File: src/rtl/dram_arb_pkg.sv
// Shared types for the data-RAM arbiter.
// State encodings and port index constants.
package dram_arb_pkg;

  typedef enum logic [1:0] {
    ARB_IDLE = 2'd0,
    ARB_P0   = 2'd1,
    ARB_P1   = 2'd2
  } arb_state_t;

  localparam logic ARB_PORT_CPU = 1'b0;
  localparam logic ARB_PORT_DMA = 1'b1;

endpackage

File: src/rtl/dram_arb_rdret.sv
// Read-return register: remembers which port issued a read
// and steers mem_rdata to it in the following cycle.
// Ports: clk, rst_n, rd_go/rd_sel (read accepted, by which port),
//        mem_rdata in; pN_rvalid/pN_rdata out.
module dram_arb_rdret
  import dram_arb_pkg::*;
(
  input  logic        clk,
  input  logic        rst_n,
  input  logic        rd_go,
  input  logic        rd_sel,
  input  logic [31:0] mem_rdata,
  output logic        p0_rvalid,
  output logic [31:0] p0_rdata,
  output logic        p1_rvalid,
  output logic [31:0] p1_rdata
);

  logic rd_pend;
  logic rd_port;

  always_ff @(posedge clk or negedge rst_n) begin
    if (!rst_n) begin
      rd_pend <= 1'b0;
      rd_port <= ARB_PORT_CPU;
    end else begin
      rd_pend <= rd_go;
      if (rd_go) rd_port <= rd_sel;
    end
  end

  assign p0_rvalid = rd_pend & (rd_port == ARB_PORT_CPU);
  assign p1_rvalid = rd_pend & (rd_port == ARB_PORT_DMA);
  assign p0_rdata  = p0_rvalid ? mem_rdata : '0;
  assign p1_rdata  = p1_rvalid ? mem_rdata : '0;

endmodule

File: src/rtl/dram_arb.sv
// Two-port round-robin arbiter for the data RAM, with
// bounded locked bursts. Port 0 = CPU, port 1 = DMA.
// Ports: pN_req/we/lock/addr/wdata in, pN_gnt/rvalid/rdata out,
//        mem_addr/we/wdata out, mem_rdata in.
// Option: DRAM_ARB_CPU_PRIO_EN makes port 0 win every idle tie.
module dram_arb
  import dram_arb_pkg::*;
#(
  parameter int AW        = 12,
  parameter int MAX_BURST = 4
) (
  input  logic          clk,
  input  logic          rst_n,
  input  logic          p0_req,
  input  logic          p0_we,
  input  logic          p0_lock,
  input  logic [AW-1:0] p0_addr,
  input  logic [31:0]   p0_wdata,
  output logic          p0_gnt,
  output logic          p0_rvalid,
  output logic [31:0]   p0_rdata,
  input  logic          p1_req,
  input  logic          p1_we,
  input  logic          p1_lock,
  input  logic [AW-1:0] p1_addr,
  input  logic [31:0]   p1_wdata,
  output logic          p1_gnt,
  output logic          p1_rvalid,
  output logic [31:0]   p1_rdata,
  output logic [AW-1:0] mem_addr,
  output logic          mem_we,
  output logic [31:0]   mem_wdata,
  input  logic [31:0]   mem_rdata
);

  localparam int BW = (MAX_BURST > 1) ? $clog2(MAX_BURST) : 1;
  localparam logic [BW-1:0] BMAX = BW'(MAX_BURST - 1);

  arb_state_t    state, state_n;
  logic          last, last_n;
  logic [BW-1:0] burst_cnt, burst_n;
  logic          tie;
  logic          pick0, pick1;
  logic          keep;

`ifdef DRAM_ARB_CPU_PRIO_EN
  assign tie = ARB_PORT_CPU;
`else
  assign tie = ~last;
`endif

  // Idle-style arbitration, also used when a lock owner drops req.
  assign pick0 = p0_req & (~p1_req | (tie == ARB_PORT_CPU));
  assign pick1 = p1_req & (~p0_req | (tie == ARB_PORT_DMA));
  assign keep  = burst_cnt < BMAX;

  always_ff @(posedge clk or negedge rst_n) begin
    if (!rst_n) begin
      state     <= ARB_IDLE;
      last      <= 1'b1;
      burst_cnt <= '0;
    end else begin
      state     <= state_n;
      last      <= last_n;
      burst_cnt <= burst_n;
    end
  end

  always_comb begin
    state_n = ARB_IDLE;
    last_n  = last;
    burst_n = '0;
    if (p0_gnt) begin
      state_n = p0_lock ? ARB_P0 : ARB_IDLE;
      last_n  = ARB_PORT_CPU;
      if (state == ARB_P0)
        burst_n = (burst_cnt == BMAX) ? burst_cnt : burst_cnt + 1'b1;
    end else if (p1_gnt) begin
      state_n = p1_lock ? ARB_P1 : ARB_IDLE;
      last_n  = ARB_PORT_DMA;
      if (state == ARB_P1)
        burst_n = (burst_cnt == BMAX) ? burst_cnt : burst_cnt + 1'b1;
    end
  end

  always_comb begin
    p0_gnt = 1'b0;
    p1_gnt = 1'b0;
    unique case (state)
      ARB_P0: begin
        if (p0_req) begin
          p0_gnt = keep | ~p1_req;
          p1_gnt = ~keep & p1_req;
        end else begin
          p0_gnt = pick0;
          p1_gnt = pick1;
        end
      end
      ARB_P1: begin
        if (p1_req) begin
          p1_gnt = keep | ~p0_req;
          p0_gnt = ~keep & p0_req;
        end else begin
          p0_gnt = pick0;
          p1_gnt = pick1;
        end
      end
      default: begin
        p0_gnt = pick0;
        p1_gnt = pick1;
      end
    endcase
  end

  assign mem_addr  = p0_gnt ? p0_addr  : p1_gnt ? p1_addr  : '0;
  assign mem_wdata = p0_gnt ? p0_wdata : p1_gnt ? p1_wdata : '0;
  assign mem_we    = (p0_gnt & p0_we) | (p1_gnt & p1_we);

  dram_arb_rdret u_rdret (
    .clk       (clk),
    .rst_n     (rst_n),
    .rd_go     ((p0_gnt & ~p0_we) | (p1_gnt & ~p1_we)),
    .rd_sel    (p1_gnt ? ARB_PORT_DMA : ARB_PORT_CPU),
    .mem_rdata (mem_rdata),
    .p0_rvalid (p0_rvalid),
    .p0_rdata  (p0_rdata),
    .p1_rvalid (p1_rvalid),
    .p1_rdata  (p1_rdata)
  );

endmodule

File: config.mk
export PLATFORM = asap7
export DESIGN_NAME = dram_arb
export DESIGN_NICKNAME = d
export VERILOG_FILES = /design/src/rtl/dram_arb_pkg.sv /design/src/rtl/dram_arb_rdret.sv /design/src/rtl/dram_arb.sv
export SDC_FILE = /design/constraint.sdc
export NUM_CORES = 1
export LEC_CHECK = 0
export ABC_AREA = 0
export BUFFER_PORTS_ARGS = -buffer_cell BUFx2_ASAP7_75t_R
export CORE_AREA = 1 1 6.9 11.4
export CORNER = TC
export CTS_BUF_LIST = BUFx16f_ASAP7_75t_R
export CTS_CLUSTER_DIAMETER = 50
export DETAILED_ROUTE_END_ITERATION = 10
export DIE_AREA = 0 0 7.9 12.4
export PLACE_DENSITY = 0.95
export REMOVE_ABC_BUFFERS = 1
export SYNTH_ARGS = -nofsm -noshare
export SYNTH_HDL_FRONTEND = slang
export SYNTH_SLANG_ARGS = --single-unit
File: constraint.sdc
# times in ps, capacitances in fF
create_clock -name clk -period 440 [get_ports clk]
set_clock_uncertainty 20 [all_clocks]
set_input_delay 44 -clock clk [delete_from_list [all_inputs] [get_ports clk]]
set_output_delay 44 -clock clk [all_outputs]
set_load 10 [all_outputs]
Word level (Yosys, flattened, before mapping)
Index checks and enable logic that the tools add are counted.
{ "word_totals": {"regBits": 7, "input_bits": 128, "output_inout_bits": 113} }
{ "classes": {"addsub": 1, "order_cmp": 1, "eq_ne": 3, "mux": 24, "n_bitwise": 23, "n_reduce_logical": 1} }
{ "ops": {"columns": ["cell", "n"], "rows": [
  ["2-to-1 mux 32 bit", 4],
  ["2-to-1 mux 12 bit", 2],
  ["2-to-1 mux 2 bit", 8],
  ["AND 1 bit", 10],
  ["2-to-1 mux 1 bit", 8],
  ["NOT 1 bit", 7],
  ["OR 1 bit", 6],
  ["equality test 2 bit (second input constant)", 2],
  ["one-hot mux 1 bit (2 select lines)", 2],
  ["adder 2 x 1 -> 2 bit (second input constant)", 1],
  ["equality test 2 x 1 -> 1 bit (second input constant)", 1],
  ["less-than comparator 2 bit (second input constant)", 1],
  ["nonzero test 2 bit", 1]
]} }

Depth between registers and ports, before layout
Gate-level depths: netlist of run 1.
{ "logic_depth": {"word_depth": 7, "mapped_depth": 7, "mapped_depth_nobuf": 4} }

By module
Synthesis of run 1 repeated with hierarchy kept, for this count alone.
{ "unflattened": {"hier_cells": 179, "area_unflattened_um2": 19.814} }
{ "by_module_without_submodules": {"columns": ["module", "n_inst", "cells_each", "area_per_inst_um2"], "rows": [
  ["dram_arb", 1, 97, 12.043],
  ["dram_arb_rdret", 1, 82, 7.771]
]} }

Least setup slack after synthesis of run 1
Ideal clock, no wire load.
{ "synth_path": {"path_kind": "register to output", "from": "register burst_cnt[0]", "to": "output port mem_wdata[24]", "arrival_ps": 275.7, "t_required_ps": 376.0, "path_slack_ps": 100.3, "stages_incl_launch_ff": 7, "path_buffers": 2, "cell_sequence": "DFFASRHQNx1 > NOR2x1 > AOI211x1 > OA31x2 > BUFx6f > BUFx12f > AO32x1"} }
{ "synth_via": {"elab_chain_cells": 7, "elab_cells_between_ends": 14, "cone_classes": "order compare (1); mux (8); bitwise (5)"} }
{ "synth_lines": {"columns": ["element", "line_no", "text"], "rows": [
  ["start, declared", "dram_arb.sv:41", "logic [BW-1:0] burst_cnt, burst_n;"],
  ["start signal, assigned", "dram_arb.sv:65", "burst_cnt <= burst_n;"],
  ["less-than comparator 2 bit *", "dram_arb.sv:55", "assign keep = burst_cnt < BMAX;"],
  ["NOT 1 bit", "dram_arb.sv:93", "p1_gnt = ~keep & p1_req;"],
  ["AND 1 bit", "dram_arb.sv:93", null],
  ["2-to-1 mux 1 bit", "dram_arb.sv:91", "if (p0_req) begin"],
  ["one-hot mux 1 bit (2 select lines) *", "dram_arb.sv:89", "unique case (state)"],
  ["via p1_gnt", "dram_arb.sv:27", "output logic p1_gnt,"],
  ["2-to-1 mux 32 bit * (2 in a row)", "dram_arb.sv:116", "assign mem_wdata = p0_gnt ? p0_wdata : p1_gnt ? p1_wdata : '0;"],
  ["end, declared", "dram_arb.sv:32", "output logic [31:0] mem_wdata,"]
]} }
The timed path passes the listed nets; every way through them passes the cells marked *.

Worst setup path in the final report of run 1
{ "layout_path": {"from": "register state[0]", "to": "output port mem_wdata[24]"} }
{ "layout_via": {"elab_chain_cells": 4, "elab_cells_between_ends": 6, "cone_classes": "eq/ne (2); mux (4)"} }
{ "layout_lines": {"columns": ["element", "line_no", "text"], "rows": [
  ["start, declared", "dram_arb.sv:39", "arb_state_t state, state_n;"],
  ["start signal, assigned", "dram_arb.sv:63", "state <= state_n;"],
  ["equality test 2 bit or equality test 2 x 1 -> 1 bit (tied branches)", "dram_arb.sv:89", null],
  ["one-hot mux 1 bit (2 select lines)", "dram_arb.sv:89", null],
  ["2-to-1 mux 32 bit", "dram_arb.sv:116", null],
  ["2-to-1 mux 32 bit *", "dram_arb.sv:116", null]
]} }
Mark *: on every way between the ends. The rest lies on a longest branch, timed or not.

==> impl_metrics.env, run 1 <==
export IMPL_drc_errors=0
export IMPL_setup_tns_ps=0
export IMPL_slowest_stage="DFFASRHQNx1"
export IMPL_core_area_sq_um=59.8
export IMPL_ios=241
export IMPL_vias=3081
export IMPL_die_h_microns=12.4
export IMPL_utilization=0.650
export IMPL_cts_path_max_buffers=2
export IMPL_nets=539
export IMPL_arrival_ps=347
export IMPL_pre_cts_ws_ps=76.6
export IMPL_setup_slack_ps=28.8
export IMPL_die_x_microns=7.90
export IMPL_timing_final_crit_share=0.934
export IMPL_port_buffers=240
export IMPL_track_usage=0.112
export IMPL_slew_viol_final=0
export IMPL_drt_iter0_markers=84
export IMPL_maxSlewHeadroom=0.357
export IMPL_clk_pin_slew_ps=8
export IMPL_synth_cell_types=24
export IMPL_routed_wl_microns=967
export IMPL_rows=38
export IMPL_slowest_delay_ps=86
export IMPL_first_global_vias=2983
export IMPL_synth_seq_cells=7
export IMPL_peakVddDrop_mv=4.53
export IMPL_antennaDiodeCount=0
export IMPL_multi_input_area_sq_um=14.2
export IMPL_drtAntennaViolNets=0
export IMPL_cp_required_ps=376
export IMPL_ys_flop_type="DFFASRHQNx1"
export IMPL_syn_to_final_growth_pct=97.0
export IMPL_wl_per_cell_microns=1.99
export IMPL_clk_latency_ps=34
export IMPL_regArea_sq_um=2.65
export IMPL_ys_seq_area_frac=0.134
export IMPL_dp_cells=481
export IMPL_status="complete, no violations"
export IMPL_critical_path_cell_chain="NOR2x1 > AOI211x1 > OAI21x1 > BUFx3 > AO32x1 > BUFx2"
export IMPL_grt_first_pass_wirelength_microns=1400
export IMPL_worstPathMaxFanout=49
export IMPL_synth_cells=182
export IMPL_worstMarginPinSlew_ps=206
export IMPL_avgViaCountPerCell=6.34
export IMPL_endpoint_kind="output port"
export IMPL_post_cts_resized=0
export IMPL_setup_worst_path_class="flip-flop to output port"
export IMPL_layoutNonFillerInstCount=486
export IMPL_final_common_cell="BUFx2"
export IMPL_clockRootBuffer="BUFx16f"
export IMPL_setup_violations=0
export IMPL_drive_above_1_share=0.707
export IMPL_htree_levels=1
export IMPL_rsz0062_at_grt="no"
export IMPL_hold_path_class="primary input to asynchronous set/reset pin"
export IMPL_p_leak_uw=0.0350
export IMPL_placed_area_sq_um=37.8
export IMPL_yosys_warnings=1
export IMPL_dp_hpwl_microns=840
export IMPL_synth_top_cell_by_area="AO32x1"
export IMPL_n_fill_cell=313
export IMPL_die_area_sq_um=98.0
export IMPL_hold_violations=0
export IMPL_overflow=0
export IMPL_power_density_nw_per_um2=6780
export IMPL_syn_area_per_cell_sq_um=0.108
export IMPL_grt_max_degree=53
export IMPL_netlist_area_leader_share=0.272
export IMPL_cts_sinks=7
export IMPL_start_util=0.330
export IMPL_drv_cap=0
export IMPL_synthesis_area_sq_um=19.7
export IMPL_cts_tree="done"
export IMPL_synth_async_reset_ratio=1.00
export IMPL_critPathLaunchType="flip-flop"
export IMPL_finalInstanceArea_sq_um=38.9
export IMPL_synth_area_leaders="AO32x1, AND2x2, AND3x1"
export IMPL_timing_fmax_ghz=2.43
export IMPL_first_pass_iters=4
export IMPL_gp_congestion=0.638
export IMPL_final_cell_mix="BUFx2, AO32x1, AND2x2, AND3x1, INVx1"
export IMPL_cts_buffers=3
export IMPL_post_route_min_period_ps=411
final timing paths:
check | to | depth (start not counted) | slack, ps | start
min reg2reg | last$_DFFE_PN1P_ | 1 | 53 | last$_DFFE_PN1P_
min | burst_cnt[1]$_DFF_PN0_ | 2 | 3 | rst_n
min in group clk | state[0]$_DFF_PN0_ | 2 | 9 | p0_lock
max reg2reg | u_rdret.rd_pend$_DFF_PN0_ | 5 | 133 | state[0]$_DFF_PN0_
max in group asynchronous | last$_DFFE_PN1P_ | 2 | 369 | rst_n
max | mem_wdata[24] | 6 | 29 | state[0]$_DFF_PN0_
what timing repair did:
action,in CTS,in global routing
setup buffers,0,0
hold buffers,1,0
endpoints found under the hold margin,7,0
power by group:
part | switching [uW] | internal [uW]
clock | 11.7 | 47.4
combinational | 130 | 57.4
sequential | 2.11 | 15.3
cell usage after synthesis, drive strengths merged, types with 2 or more instances:
cell       number
AND2           36
AND3           33
AO21            2
AO32           46
AOI211          3
AOI22           2
BUF            28
DFFASRHQN       7
INV             9
NOR2            4
OA21            3
per-stage QoR:
step                power [uW]  hold slack, ps
floorplan                  149           -2.67
global placement           203            23.1
detailed placement         205            23.4
CTS                        264            2.93
global route               269            3.77
finish                     264            2.68
area by class of cell:
class / count / share of cell area
timing repair buffer: 246 / 0.465
multi-input combinational: 137 / 0.366
sequential: 7 / 0.0682
tap: 76 / 0.0570
clock buffer: 3 / 0.0247
inverter: 9 / 0.0101
tie: 7 / 0.00787
clock inverter: 1 / 0.00112
worst max-delay path: cells and delay by family, from the launching register on:
family | cells | cell delay [ps]
and+or+nand+nor | 1 | 30
DFF | 1 | 86
buffers and inverters | 2 | 76
AOI/OAI and AO/OA | 3 | 96
per-layer routing:
layer / GRT usage / vias to the layer above / wire length [microns]
M3: 0.209 / 400 / 397
M7: 0 / - / 0
M2: 0.197 / 1470 / 247
M6: 0 / 0 / 0
M5: 0.0318 / 0 / 48
M4: 0.118 / 57 / 273
M1: - / 1154 / -
logic make-up after synthesis:
family                 count (synthesis)  synth area share
AOI/OAI and AO/OA                     60             0.372
buffers and inverters                 37             0.142
DFF                                    7             0.134
other                                  1           0.00222
and+or+nand+nor                       77             0.349
registers in the layout, indices dropped and copies added, names as in the netlist:
| signal | flops |
|---|---|
| burst_cnt | 2 |
| last | 1 |
| state | 2 |
| u_rdret.rd_pend | 1 |
| u_rdret.rd_port | 1 |
(Power assumes the default switching activity.)
==> run 2, diff against run 1 <==
--- a/config.mk
+++ b/config.mk
@@ -5,14 +5,15 @@
 export SDC_FILE = /design/constraint.sdc
 export NUM_CORES = 1
 export LEC_CHECK = 0
-export ABC_AREA = 0
+export ABC_AREA = 1
 export BUFFER_PORTS_ARGS = -buffer_cell BUFx2_ASAP7_75t_R
-export CORE_AREA = 1 1 6.9 11.4
+export CORE_AREA = 1 1 7.5 12.4
 export CORNER = TC
 export CTS_BUF_LIST = BUFx16f_ASAP7_75t_R
-export CTS_CLUSTER_DIAMETER = 50
+export CTS_CLUSTER_DIAMETER = 30
 export DETAILED_ROUTE_END_ITERATION = 10
-export DIE_AREA = 0 0 7.9 12.4
+export DIE_AREA = 0 0 8.5 13.4
+export HOLD_SLACK_MARGIN = 2.0
 export PLACE_DENSITY = 0.95
 export REMOVE_ABC_BUFFERS = 1
 export SYNTH_ARGS = -nofsm -noshare
==> run 2 against run 1 <==
Global-route usage shrank 0.79 points. Flip-flop and latch count is the same. Count of clock-buffer cells in the layout is the same. Die area grew 16%. Clock power is essentially flat. Non-clock buffer count shrank 1. Combinational power grew 41%. Critical path depth grew 1.
==> impl_metrics.env, run 2 <==
export IMPL_p_leak_uw=0.0423
export IMPL_arrival_ps=339
export IMPL_reg2reg_from="state[1]$_DFF_PN0_"
export IMPL_power_total_uw=343
export IMPL_utilization=0.663
export IMPL_post_cts_resized=0
export IMPL_reg2reg_depth=6
export IMPL_final_common_cell="BUFx2"
export IMPL_antennaDiodeCount=0
export IMPL_worstPathMaxFanout=47
export IMPL_rr_endpoint="u_rdret.rd_port$_DFFE_PN0P_"
export IMPL_htree_levels=1
export IMPL_post_cts_setup_buffers=0
export IMPL_synth_top_cell_by_area="OAI21x1"
export IMPL_syn_to_final_growth_pct=68.1
export IMPL_drc_errors=0
export IMPL_wl_per_cell_microns=1.67
export IMPL_drv_cap=0
export IMPL_synth_cell_types=21
export IMPL_dp_hpwl_microns=894
export IMPL_finalInstanceArea_sq_um=47.1
export IMPL_track_usage=0.104
export IMPL_maxSlewHeadroom=0.387
export IMPL_cts_hold_buf=1
export IMPL_die_h_microns=13.4
export IMPL_post_route_min_period_ps=403
export IMPL_timing_final_crit_share=0.915
export IMPL_drtAntennaViolNets=0
export IMPL_cts_buffers=3
export IMPL_cts_sinks=7
export IMPL_syn_area_per_cell_sq_um=0.0998
export IMPL_routed_wl_microns=994
export IMPL_grt_first_pass_wirelength_microns=1510
export IMPL_critPathLaunchType="flip-flop"
export IMPL_netlist_area_leader_share=0.395
export IMPL_routed_top_layer="M5"
export IMPL_ios=241
export IMPL_peakVddDrop_mv=2.56
export IMPL_endpoint_kind="output port"
export IMPL_first_global_vias=3440
export IMPL_cts_tree="done"
export IMPL_clk_pin_slew_ps=7
export IMPL_drt_iter0_markers=39
export IMPL_nets=641
export IMPL_first_pass_iters=2
export IMPL_die_area_sq_um=114
export IMPL_ys_flop_type="DFFASRHQNx1"
export IMPL_rows=41
export IMPL_die_x_microns=8.50
export IMPL_cp_required_ps=376
export IMPL_placed_area_sq_um=46.1
export IMPL_start_util=0.394
export IMPL_synth_cells=281
export IMPL_setup_tns_ps=0
export IMPL_worstMarginPinSlew_ps=196
export IMPL_layoutNonFillerInstCount=594
export IMPL_wl_m4_microns=235
export IMPL_final_cell_mix="BUFx2, OAI21x1, INVx1, AND2x2, AND3x1"
export IMPL_slew_viol_final=0
export IMPL_reg_largest_list="burst_cnt: 2 flops, state: 2 flops"
export IMPL_cts_path_max_buffers=2
export IMPL_core_area_sq_um=71.1
export IMPL_n_fill_cell=333
export IMPL_clockRootBuffer="BUFx16f"
export IMPL_dp_cells=589
export IMPL_rsz0062_at_grt="no"
export IMPL_port_buffers=240
export IMPL_setup_worst_path_class="flip-flop to output port"
export IMPL_grt_max_degree=48
export IMPL_synthesis_area_sq_um=28.0
export IMPL_timing_fmax_ghz=2.48
export IMPL_wl_m2_microns=255
export IMPL_setup_violations=0
export IMPL_yosys_warnings=1
export IMPL_ys_seq_area_frac=0.0946
export IMPL_synth_async_reset_ratio=1.00
export IMPL_avgViaCountPerCell=5.66
export IMPL_overflow=0
export IMPL_power_density_nw_per_um2=7270
export IMPL_hold_violations=0
export IMPL_r2r_slack_ps=138
export IMPL_routed_wl_m3_microns=427
export IMPL_drive_above_1_share=0.568
export IMPL_synthTopCellsByCount="OAI21x1, INVx1, AND2x2"
export IMPL_gp_congestion=0.604
export IMPL_hold_path_class="primary input to asynchronous set/reset pin"
export IMPL_synth_most_common_cell="OAI21x1"
export IMPL_synth_area_leaders="OAI21x1, AND2x2, AND3x1"
export IMPL_clk_latency_ps=35
export IMPL_synth_seq_cells=7
export IMPL_vias=3362
export IMPL_status="complete, no violations"
==> run 2: cell count changes after synthesis, moves of 5 or more <==
cell	previous run	this run
OAI21x1	1	95
AO32x1	46	0
INVx1	9	55
BUFx2	23	16
NAND2x1	1	8
AOI21x1	1	6
==> run 2: final cells by class <==
class	count	area (sq um)	share of cell area
Clock inverter	1	0.0437	0.000928
Timing Repair Buffer	245	18.0	0.383
Inverter	57	2.61	0.0554
Multi-Input combinational cell	192	20.1	0.427
Tie cell	7	0.306	0.00650
Sequential cell	7	2.65	0.0563
Clock buffer	3	0.962	0.0204
Tap cell	82	2.39	0.0507
==> run 2: layer usage <==
| layer | GRT usage | vias up |
|---|---|---|
| M1 | - | 1349 |
| M2 | 0.170 | 1578 |
| M3 | 0.195 | 347 |
| M4 | 0.101 | 88 |
| M5 | 0.0511 | 0 |
| M6 | 0 | 0 |
| M7 | 0 | - |
==> run 2: power by group <==
part	total, uW	switching, uW	internal (uW)
combinational	263	190	73.4
clock	58.7	11.3	47.3
sequential	20.7	3.00	17.7
==> run 2: worst max-delay path by stage <==
| stage | startpoint | endpoint | slack [ps] | cells past startpoint |
|---|---|---|---|---|
| floorplan | state[1]$_DFF_PN0_ | state[1]$_DFF_PN0_ | -71 | 5 |
| global placement | state[1]$_DFF_PN0_ | mem_addr[6] | 94 | 7 |
| detailed placement | state[1]$_DFF_PN0_ | mem_wdata[0] | 90 | 7 |
| CTS | state[1]$_DFF_PN0_ | mem_wdata[0] | 51 | 7 |
| global route | state[1]$_DFF_PN0_ | mem_wdata[0] | 38 | 7 |
| finish | state[1]$_DFF_PN0_ | mem_wdata[0] | 37 | 7 |
==> run 2: critical path: stages (launching register included) <==
cell,delay (ps)
DFFASRHQNx1,79
XNOR2x1,39
NAND2x1,19
AOI21x1,15
BUFx6f,32
OAI21x1,32
OAI21x1,15
BUFx2,39
==> run 2: cell families (layout without fill, tap and decap cells) <==
| logic type | Yosys count | after routing | synth area share |
|---|---|---|---|
| AO/OA/AOI/OAI | 101 | 101 | 0.420 |
| AND/OR/NAND/NOR | 90 | 90 | 0.292 |
| buffers and inverters | 81 | 306 | 0.186 |
| flip-flops | 7 | 7 | 0.0946 |
| other | 1 | 7 | 0.00156 |
| XOR/XNOR | 1 | 1 | 0.00624 |
==> run 2: stage by stage <==
stage / hold WS (ps) / worst slack, ps
2_1_floorplan: -2.67 / -70.9
3_3_place_gp: 23.2 / 94.1
3_5_place_dp: 23.4 / 89.6
4_1_cts: 3.12 / 51.2
5_1_grt: 3.44 / 37.9
6_report: 2.72 / 37.4
